--- src/rtl/fnd_scan_driver.sv ---
// Four-digit multiplexed seven-segment scan driver with per-frame input snapshot,
// per-digit blink and leading-zero suppression; seg and com are registered.
module fnd_scan_driver #(
   parameter int unsigned SCAN_DIV       = 50000,
   parameter int unsigned DEAD           = 500,
   parameter int unsigned BLINK_DIV      = 100,
   parameter bit          SEG_ACTIVE_LOW = 1'b1
) (
   input  logic       clk,
   input  logic       rst_n,
   input  logic [3:0] d0,
   input  logic [3:0] d1,
   input  logic [3:0] d2,
   input  logic [3:0] d3,
   input  logic [3:0] blink_en,
   input  logic       lz_en,
   output logic [6:0] seg,
   output logic [3:0] com
);

   localparam int unsigned PW        = (SCAN_DIV > 1) ? $clog2(SCAN_DIV) : 1;
   localparam int unsigned BW        = (BLINK_DIV > 1) ? $clog2(BLINK_DIV) : 1;
   localparam logic [3:0]  CODE_BLK  = 4'd10;
   localparam logic [6:0]  SEG_BLANK = SEG_ACTIVE_LOW ? 7'h7F : 7'h00;

   logic [PW-1:0]   pcnt_q, pcnt_d;
   logic [1:0]      idx_q, idx_d;
   logic [BW-1:0]   bcnt_q, bcnt_d;
   logic            bph_q, bph_d;
   logic [3:0][3:0] sh_dig_q;
   logic [3:0]      sh_blink_q;
   logic            sh_lz_q;
   logic [6:0]      seg_q, seg_d;
   logic [3:0]      com_q, com_d;

   logic            tick_c;
   logic            load_c;
   logic            dead_c;
   logic [3:0]      zblk_c;
   logic [3:0]      lz_c;
   logic [3:0]      code_c;
   logic [6:0]      pat_c;

   function automatic logic [6:0] seg_pattern(input logic [3:0] code);
      logic [6:0] p;
      case (code)
         4'd0:    p = 7'h3F;
         4'd1:    p = 7'h06;
         4'd2:    p = 7'h5B;
         4'd3:    p = 7'h4F;
         4'd4:    p = 7'h66;
         4'd5:    p = 7'h6D;
         4'd6:    p = 7'h7D;
         4'd7:    p = 7'h07;
         4'd8:    p = 7'h7F;
         4'd9:    p = 7'h6F;
         4'd11:   p = 7'h40;
         default: p = 7'h00;
      endcase
      return p;
   endfunction

   // Timebase: prescaler, slot index, blink phase and frame-end snapshot strobe
   always_comb begin
      tick_c = (pcnt_q == PW'(SCAN_DIV - 1));
      load_c = tick_c && (idx_q == 2'd3);
      pcnt_d = tick_c ? '0 : pcnt_q + PW'(1);
      idx_d  = tick_c ? idx_q + 2'd1 : idx_q;
      bcnt_d = bcnt_q;
      bph_d  = bph_q;
      if (tick_c) begin
         if (bcnt_q == BW'(BLINK_DIV - 1)) begin
            bcnt_d = '0;
            bph_d  = ~bph_q;
         end else begin
            bcnt_d = bcnt_q + BW'(1);
         end
      end
   end

   // Digit selection with blink taking priority over leading-zero blanking
   always_comb begin
      for (int i = 0; i < 4; i++) begin
         zblk_c[i] = (sh_dig_q[i] == 4'd0) || (sh_dig_q[i] == CODE_BLK);
      end
      lz_c    = '0;
      lz_c[3] = sh_lz_q && (sh_dig_q[3] == 4'd0);
      lz_c[2] = sh_lz_q && (sh_dig_q[2] == 4'd0) && zblk_c[3];
      lz_c[1] = sh_lz_q && (sh_dig_q[1] == 4'd0) && zblk_c[3] && zblk_c[2];

      code_c = sh_dig_q[idx_q];
      if (sh_blink_q[idx_q] && bph_q) begin
         code_c = CODE_BLK;
      end else if (lz_c[idx_q]) begin
         code_c = CODE_BLK;
      end

      dead_c = (pcnt_q < PW'(DEAD));
      pat_c  = seg_pattern(code_c);
      com_d  = ~(4'b0001 << idx_q);
      if (dead_c) begin
         pat_c = 7'h00;
         com_d = 4'hF;
      end
      seg_d = SEG_ACTIVE_LOW ? ~pat_c : pat_c;
   end

   always_ff @(posedge clk) begin
      if (!rst_n) begin
         pcnt_q     <= '0;
         idx_q      <= '0;
         bcnt_q     <= '0;
         bph_q      <= 1'b0;
         sh_dig_q   <= {4{CODE_BLK}};
         sh_blink_q <= '0;
         sh_lz_q    <= 1'b0;
         seg_q      <= SEG_BLANK;
         com_q      <= 4'hF;
      end else begin
         pcnt_q <= pcnt_d;
         idx_q  <= idx_d;
         bcnt_q <= bcnt_d;
         bph_q  <= bph_d;
         seg_q  <= seg_d;
         com_q  <= com_d;
         if (load_c) begin
            sh_dig_q   <= {d3, d2, d1, d0};
            sh_blink_q <= blink_en;
            sh_lz_q    <= lz_en;
         end
      end
   end

   assign seg = seg_q;
   assign com = com_q;

endmodule

--- config.mk ---
export PLATFORM = ihp-sg13g2
export DESIGN_NAME = fnd_scan_driver
export DESIGN_NICKNAME = d
export VERILOG_FILES = /design/src/rtl/fnd_scan_driver.sv
export SDC_FILE = /design/constraint.sdc
export NUM_CORES = 1
export LEC_CHECK = 0
export BUFFER_PORTS_ARGS = -buffer_cell sg13g2_buf_2
export CAP_MARGIN = 10
export CORE_ASPECT_RATIO = 0.7
export CORE_UTILIZATION = 50
export DETAILED_ROUTE_END_ITERATION = 16
export GPL_TIMING_DRIVEN = 0
export PLACE_DENSITY = 0.72
export SYNTH_ARGS = -nofsm -noshare
export SYNTH_HDL_FRONTEND = slang
export SYNTH_SLANG_ARGS = --single-unit
--- constraint.sdc ---
create_clock -name clk -period 2.2 [get_ports clk]
set_input_delay 0.33 -clock clk [delete_from_list [all_inputs] [get_ports clk]]
set_output_delay 0.33 -clock clk [all_outputs]
set_load 0.01 [all_outputs]
==> impl_metrics.json, run 1 <==
{
  "status": "finished with violations",
  "violations": "max-fanout violations",
  "worst_clock_skew_ps": 12.14,
  "hp-start": "d0[2]",
  "io_buffers": 32,
  "wire_length_on_metal2_um": 4464,
  "gp_routability_congestion": 0.4699,
  "cts_buffers": 17,
  "area_occupied_by_registers_sq_mm": 0.002841,
  "timing.final.crit_period_ps": 1583,
  "synth_top_area_share_pct": 53.34,
  "grt_pass1_vias": 2452,
  "finalSetupTns_ps": 0,
  "grt_start_max_net_pins": 17,
  "avg_cell_area_syn_sq_um": 17.35,
  "worstPathRequired_ps": 2410,
  "floorplan.initialDensity_pct": 52.13,
  "fillerInstances": 525,
  "dpl.cell_count": 409,
  "floorplan.die_area_sq_mm": 0.01922,
  "finalSetupViolCount": 0,
  "route.detailed.wl_per_inst_um": 21.05,
  "die_x_um": 158.4,
  "synth_top_cells_by_count": "62 x sg13g2_nand2_1, 58 x sg13g2_dfrbpq_1, 32 x sg13g2_nor2_1, 17 x sg13g2_nand3_1, 16 x sg13g2_a21oi_1",
  "drt-vias-per-instance": 5.347,
  "r2r_cells": 9,
  "wl_metal4_um": 146,
  "drive_gt1_share_pct": 14.58,
  "peakVddDrop_v": 0.005242,
  "core_region_area_sq_mm": 0.01022,
  "layout-area-overhead-vs-synth_pct": 22.96,
  "worstHoldEndpoint": "sh_dig_q[2]",
  "number_of_storage_elements_in_the_synthesis_netlist": 58,
  "timing_worst_setup_path_type": "flip-flop to flip-flop",
  "yosys.area.top_type": "sg13g2_dfrbpq_1",
  "worstPathMaxFanout": 8,
  "detailedRoute.firstPassIterationCount": 4,
  "holdPathStages": 3,
  "postCtsSetupRepairBufs": 0,
  "area_of_the_mapped_netlist_sq_mm": 0.005327,
  "cts_max_path_buffers": 2,
  "synth_seq_area_share_pct": 53.34,
  "drtAntennaViolNets": 0,
  "final_nets": 451,
  "finish.cell_count_without_fillers": 432,
  "clock-root-buffer": "sg13g2_buf_4",
  "cp-start-kind": "flip-flop",
  "grt_util_all_layers_pct": 6.967,
  "ff2ff_setup_slack_ps": 620,
  "cts-htree-levels": 4,
  "synth_cell_types": 33,
  "cts.clk_slew.worst_paths_ps": 30,
  "multiInputGateArea_sq_mm": 0.002248,
  "core.rowCount": 22,
  "r2r-start": "pcnt_q[0]",
  "worst-slew-pin-transition_ps": 239.9,
  "drc": 0,
  "pre_cts_slack_ps": 612.5,
  "grt_setup_unrepaired": "no",
  "dr_total_vias": 2310,
  "cts_tree": "built",
  "worst_slew_margin_rel_pct": 90.43,
  "synthMostInstantiatedCell": "sg13g2_nand2_1",
  "report.final.slew_viol_count": 0,
  "critical_path.slowest_cell": "sg13g2_dfrbpq_1",
  "ios": 34,
  "die-height_um": 121.4,
  "tap_cells": 0,
  "holdCritPathClass": "input port to flip-flop",
  "fanout_violations": 1,
  "power.density_cell_area_mw_per_mm2": 350.3,
  "main_area_contributors_after_synthesis": "sg13g2_dfrbpq_1 53%, sg13g2_nand2_1 8.4%, sg13g2_nor2_1 4.4%",
  "maxCapViolCount": 0,
  "ctsResizeCount": 0,
  "critical_path_data_arrival_time_ps": 1790,
  "worst_path_largest_cell_delay_ps": 240,
  "cts_hold_buf": 0,
  "layout_setup_ws_ps": 617.4,
  "routed-wl-metal3_um": 4485,
  "syn-instance-count": 307,
  "leakagePower_nw": 261.2,
  "worst_skew_pair.late_latency_ps": 340,
  "rr_endpoint": "sh_dig_q[14]",
  "dp_hpwl_um": 7168,
  "critical_path.endpoint_type": "flip-flop",
  "final_report_hold_violation_count": 0,
  "drt-total-wl_um": 9095,
  "initial_antenna_violation_count": 0,
  "antenna-diode-count": 0,
  "drt-initial-drc-count": 98,
  "clock_sink_count": 58,
  "grt_pass1_wl_um": 14550,
  "layout_worst_path_cycle_share_pct": 71.94,
  "ys_dominant_reg_cell": "sg13g2_dfrbpq_1",
  "yosysWarningCount": 1,
  "worstPathCellList": "and4_2 > and4_1 > buf_2 > and4_1 > buf_2 > buf_8 > buf_1 > nand2_1 > a21oi_1",
  "max_freq_ghz": 0.6319,
  "gr-total-overflow": 0
}
-- where the power goes --
part           switching, mW  internal [mW]  total, mW
clock                  0.312          0.555      0.867
combinational         0.0271         0.0145     0.0416
sequential           0.00383           1.38       1.39
total                  0.343           1.95       2.29
-- final cells by class --
type / count / area share (%)
Buffer: 20 / 3.019
Tie cell: 58 / 6.427
Timing Repair Buffer: 45 / 5.873
Clock buffer: 17 / 5.983
Sequential cell: 58 / 43.38
Multi-Input combinational cell: 222 / 34.32
Clock inverter: 6 / 0.4986
Inverter: 6 / 0.4986
-- cells by family (layout without fill, tap and decap cells) --
family	count (synthesis)	in the layout	synth area share, %
XOR/XNOR	24	24	6.540
buffers and inverters	26	94	4.326
multiplexers	8	8	4.223
other	1	58	0.1362
flip-flops	58	58	53.34
AO/OA/AOI/OAI	31	31	5.585
AND/OR/NAND/NOR	159	159	25.85
-- through the flow --
stage          area [sq um]  hold WS, ps  utilization, %  power [mW]
3_5_place_dp           6125        294.0           59.94       1.438
5_1_grt                6550        144.3           64.10       2.362
3_3_place_gp           6031        285.5           59.02       1.435
4_1_cts                6550        159.4           64.10       2.312
2_1_floorplan          5741        272.6               -       1.418
6_report               6550        173.2           64.10       2.294
-- worst max path at each step --
stage / start / end
after floorplan: pcnt_q[0] / bcnt_q[6]
after global placement: pcnt_q[0] / bcnt_q[6]
after detailed placement: pcnt_q[0] / sh_dig_q[14]
after CTS: pcnt_q[0] / sh_dig_q[14]
after global routing: pcnt_q[2] / bcnt_q[2]
final: pcnt_q[0] / sh_dig_q[14]
-- critical path, delay by kind of cell, from the launching register on --
family / cells / cell delay, ps
AOI/OAI and AO/OA: 1 / 90
DFF: 1 / 240
and+or+nand+nor: 4 / 670
buffers and inverters: 4 / 450
-- flip-flops by register name, indices dropped and copies added (netlist names) --
| register | flops |
|---|---|
| bcnt_q | 7 |
| bph_q | 1 |
| com | 4 |
| idx_q | 2 |
| pcnt_q | 16 |
| seg | 7 |
| sh_blink_q | 4 |
| sh_dig_q | 16 |
| sh_lz_q | 1 |
-- placed cells by master, fill, tap and decap left out, types with 5 or more instances in the layout --
master,count
sg13g2_inv_1,12
sg13g2_xnor2_1,12
sg13g2_nand2b_1,6
sg13g2_nand4_1,9
sg13g2_dfrbpq_1,58
sg13g2_buf_2,39
sg13g2_nor3_1,5
sg13g2_buf_1,23
sg13g2_o21ai_1,11
sg13g2_xor2_1,12
sg13g2_nand2_1,62
sg13g2_nor2_1,32
sg13g2_nand3_1,17
sg13g2_tiehi,58
sg13g2_or2_1,5
sg13g2_a21oi_1,16
sg13g2_buf_8,18
-- routing by layer --
metal | up-vias | share of wire, % | track usage [%]
Metal1 | 1274 | - | -
Metal3 | 21 | 49 | 12.20
Metal5 | - | 0 | 0
Metal2 | 1015 | 49 | 16.09
Metal4 | 0 | 1.6 | 0
No activity file was read; power rests on OpenSTA's default activity.
==> run 2, diff against run 1 <==
Settings changed: ABC_AREA from default to 1.
Clock period 2.2 ns to 1.6 ns, I/O delays scaled along.
==> run 2 against run 1 <==
  * The run still ends with max-fanout violations unresolved
  * Register-to-register slack worse by 460 ps
  * Cell count is 11% higher
  * Synthesized area is 1.7% lower
  * Sequential power is 37% higher
  * Largest cell class unchanged
  * Highest routed layer unchanged
==> impl_metrics.json, run 2 <==
{
  "grt_pass1_vias": 2574,
  "synth_top_cells_by_count": "58 x sg13g2_dfrbpq_1, 52 x sg13g2_nand2_1, 47 x sg13g2_inv_1, 39 x sg13g2_nor2_1",
  "final_nets": 498,
  "route.detailed.wl_per_inst_um": 18.83,
  "detailedRoute.firstPassIterationCount": 4,
  "maxCapViolCount": 0,
  "peakVddDrop_v": 0.007205,
  "yosys.area.top_type": "sg13g2_dfrbpq_1",
  "drc": 0,
  "cts_tree": "built",
  "critical_path_data_arrival_time_ps": 1650,
  "number_of_storage_elements_in_the_synthesis_netlist": 58,
  "place_area_sq_mm": 0.006000,
  "avg_cell_area_syn_sq_um": 15.01,
  "grt_setup_unrepaired": "no",
  "dr_total_vias": 2480,
  "worstPathCellList": "nor2_1 > nand3b_1 > nor3_1 > nand2_2 > buf_1 > buf_1 > buf_1 > nor2_1 > and2_1 > a21oi_1 > nor2_1",
  "switching_share_pct": 14.78,
  "area_of_the_mapped_netlist_sq_mm": 0.005238,
  "core.rowCount": 22,
  "worst_clock_skew_ps": 3.628,
  "synth_top_area_share_pct": 54.25,
  "worst_skew_pair.late_latency_ps": 330,
  "cts_max_path_buffers": 2,
  "synthMostInstantiatedCell": "sg13g2_dfrbpq_1",
  "holdCritPathClass": "input port to flip-flop",
  "wl_metal4_um": 267,
  "layout.core_utilization_pct": 64.32,
  "dp_hpwl_um": 6868,
  "syn-instance-count": 349,
  "tap_cells": 0,
  "die_x_um": 157.3,
  "gr-total-overflow": 0,
  "hp-start": "rst_n",
  "status": "finished with violations",
  "timing_worst_setup_path_type": "flip-flop to flip-flop",
  "report.final.slew_viol_count": 0,
  "finalSetupViolCount": 0,
  "ys_dominant_reg_cell": "sg13g2_dfrbpq_1",
  "floorplan.initialDensity_pct": 51.66,
  "r2r-start": "pcnt_q[12]",
  "cts-htree-levels": 4,
  "largestRegisters": "pcnt_q x16, sh_dig_q x16",
  "main_area_contributors_after_synthesis": "sg13g2_dfrbpq_1 54%, sg13g2_nand2_1 7.2%, sg13g2_nor2_1 5.4%",
  "antenna-diode-count": 0,
  "power.density_cell_area_mw_per_mm2": 482.8,
  "critical_path.endpoint_type": "flip-flop",
  "switchingPower_mw": 0.4652,
  "worstPathMaxFanout": 3,
  "grt_start_max_net_pins": 17,
  "clock_sink_count": 58,
  "gp_routability_congestion": 0.4831,
  "worst-slew-pin-transition_ps": 266.1,
  "crit_start": "pcnt_q[12]",
  "yosysWarningCount": 1,
  "worstPathRequired_ps": 1810,
  "critical_path.slowest_cell": "sg13g2_dfrbpq_1",
  "pre_cts_slack_ps": -5.005,
  "r2r_cells": 11,
  "seq_power_share_pct": 60.4,
  "drtAntennaViolNets": 0,
  "wire_length_on_metal2_um": 4479,
  "grt_util_all_layers_pct": 6.945,
  "layout_common_cells": "58 x sg13g2_dfrbpq_1, 58 x sg13g2_tiehi, 52 x sg13g2_inv_1, 51 x sg13g2_nand2_1",
  "internal_power_mw": 2.683,
  "synth_seq_area_share_pct": 54.25,
  "cts_buffers": 17,
  "final_instance_area_sq_mm": 0.006521,
  "layout-area-overhead-vs-synth_pct": 24.49,
  "clockPowerShare_pct": 37.6,
  "drt-initial-drc-count": 92,
  "leakagePower_nw": 253.8,
  "core_region_area_sq_mm": 0.01014,
  "holdPathStages": 3,
  "fillerInstances": 545,
  "ios": 34,
  "timing.final.crit_period_ps": 1441,
  "floorplan.die_area_sq_mm": 0.01898,
  "drt-vias-per-instance": 5.177,
  "cts.clk_slew.worst_paths_ps": 30,
  "total_power_mw": 3.148,
  "routed-wl-metal3_um": 4274,
  "top_layer": "Metal4",
  "worst_path_largest_cell_delay_ps": 190,
  "layout_worst_path_cycle_share_pct": 90.05,
  "grt_pass1_wl_um": 14630,
  "worst_slew_margin_rel_pct": 89.39,
  "cp-start-kind": "flip-flop",
  "layout_setup_ws_ps": 159.1,
  "final_report_hold_violation_count": 0,
  "clock-root-buffer": "sg13g2_buf_4",
  "violations": "max-fanout violations",
  "drive_gt1_share_pct": 16.49,
  "max_freq_ghz": 0.6940,
  "initial_antenna_violation_count": 0,
  "fanout_violations": 1,
  "die-height_um": 120.6,
  "power.share.combinational_pct": 2.0,
  "synth_cell_types": 29,
  "drt-total-wl_um": 9021,
  "io_buffers": 32
}
## run 2: logic make-up after synthesis
family,Yosys count,share of synthesized area [%]
and+or+nand+nor,156,24.94
AOI/OAI and AO/OA,69,12.22
buffers and inverters,60,7.066
DFF,58,54.25
xor gates and xnor gates,5,1.386
other,1,0.1386
## run 2: critical path, delay by kind of cell, from the launching register on
kind	cells	cell delay [ps]
AO/OA/AOI/OAI	1	60
buffers and inverters	3	260
flip-flops	1	190
AND/OR/NAND/NOR	7	810
## run 2: what timing repair did
| action | CTS | global route |
|---|---|---|
| setup buffers | 3 | 7 |
| setup endpoints to repair | 5 | 30 |
| resized for setup | 1 | 7 |
| hold buffers | 0 | 0 |
| gates cloned | 0 | 0 |
| pin swaps | 1 | 2 |
## run 2: power groups by stage
stage	Sequential, mW	Combinational [mW]	Clock, mW
floorplan	1.92	0.0330	0
global placement	1.92	0.0572	0
detailed placement	1.92	0.0608	0
CTS	1.90	0.0610	1.21
global route	1.90	0.0724	1.28
finish	1.90	0.0635	1.18
## run 2: layout make-up
type / instances / area [sq um] / share of cell area [%]
tie cells: 58 / 420.9 / 6.455
plain buffers: 8 / 70.76 / 1.085
flip-flops and latches: 58 / 2841 / 43.57
repair buffers: 50 / 426.4 / 6.539
clock inverters: 6 / 32.66 / 0.5008
inverters: 52 / 301.2 / 4.619
multi-input cells: 230 / 2036 / 31.22
clock buffers: 17 / 391.9 / 6.010
## run 2: stage by stage
step	cells	hold WS [ps]	TNS, ps
CTS	472	73.20	0
global route	479	74.38	0
global placement	438	273.0	0
detailed placement	446	272.6	-5.005
finish	479	83.84	0
floorplan	406	258.7	0
## run 2: path summary, 6_finish.rpt
kind	endpoint	slack, ps
worst max-delay path	bcnt_q[3]	160
worst min-delay path	sh_lz_q	80
worst max register to register	bcnt_q[3]	160
worst min register to register	pcnt_q[0]	280
## run 2: layer usage
layer / up-vias / GRT usage, %
Metal4: 0 / 0.3905
Metal1: 1383 / -
Metal3: 47 / 11.97
Metal5: - / 0
Metal2: 1050 / 15.89
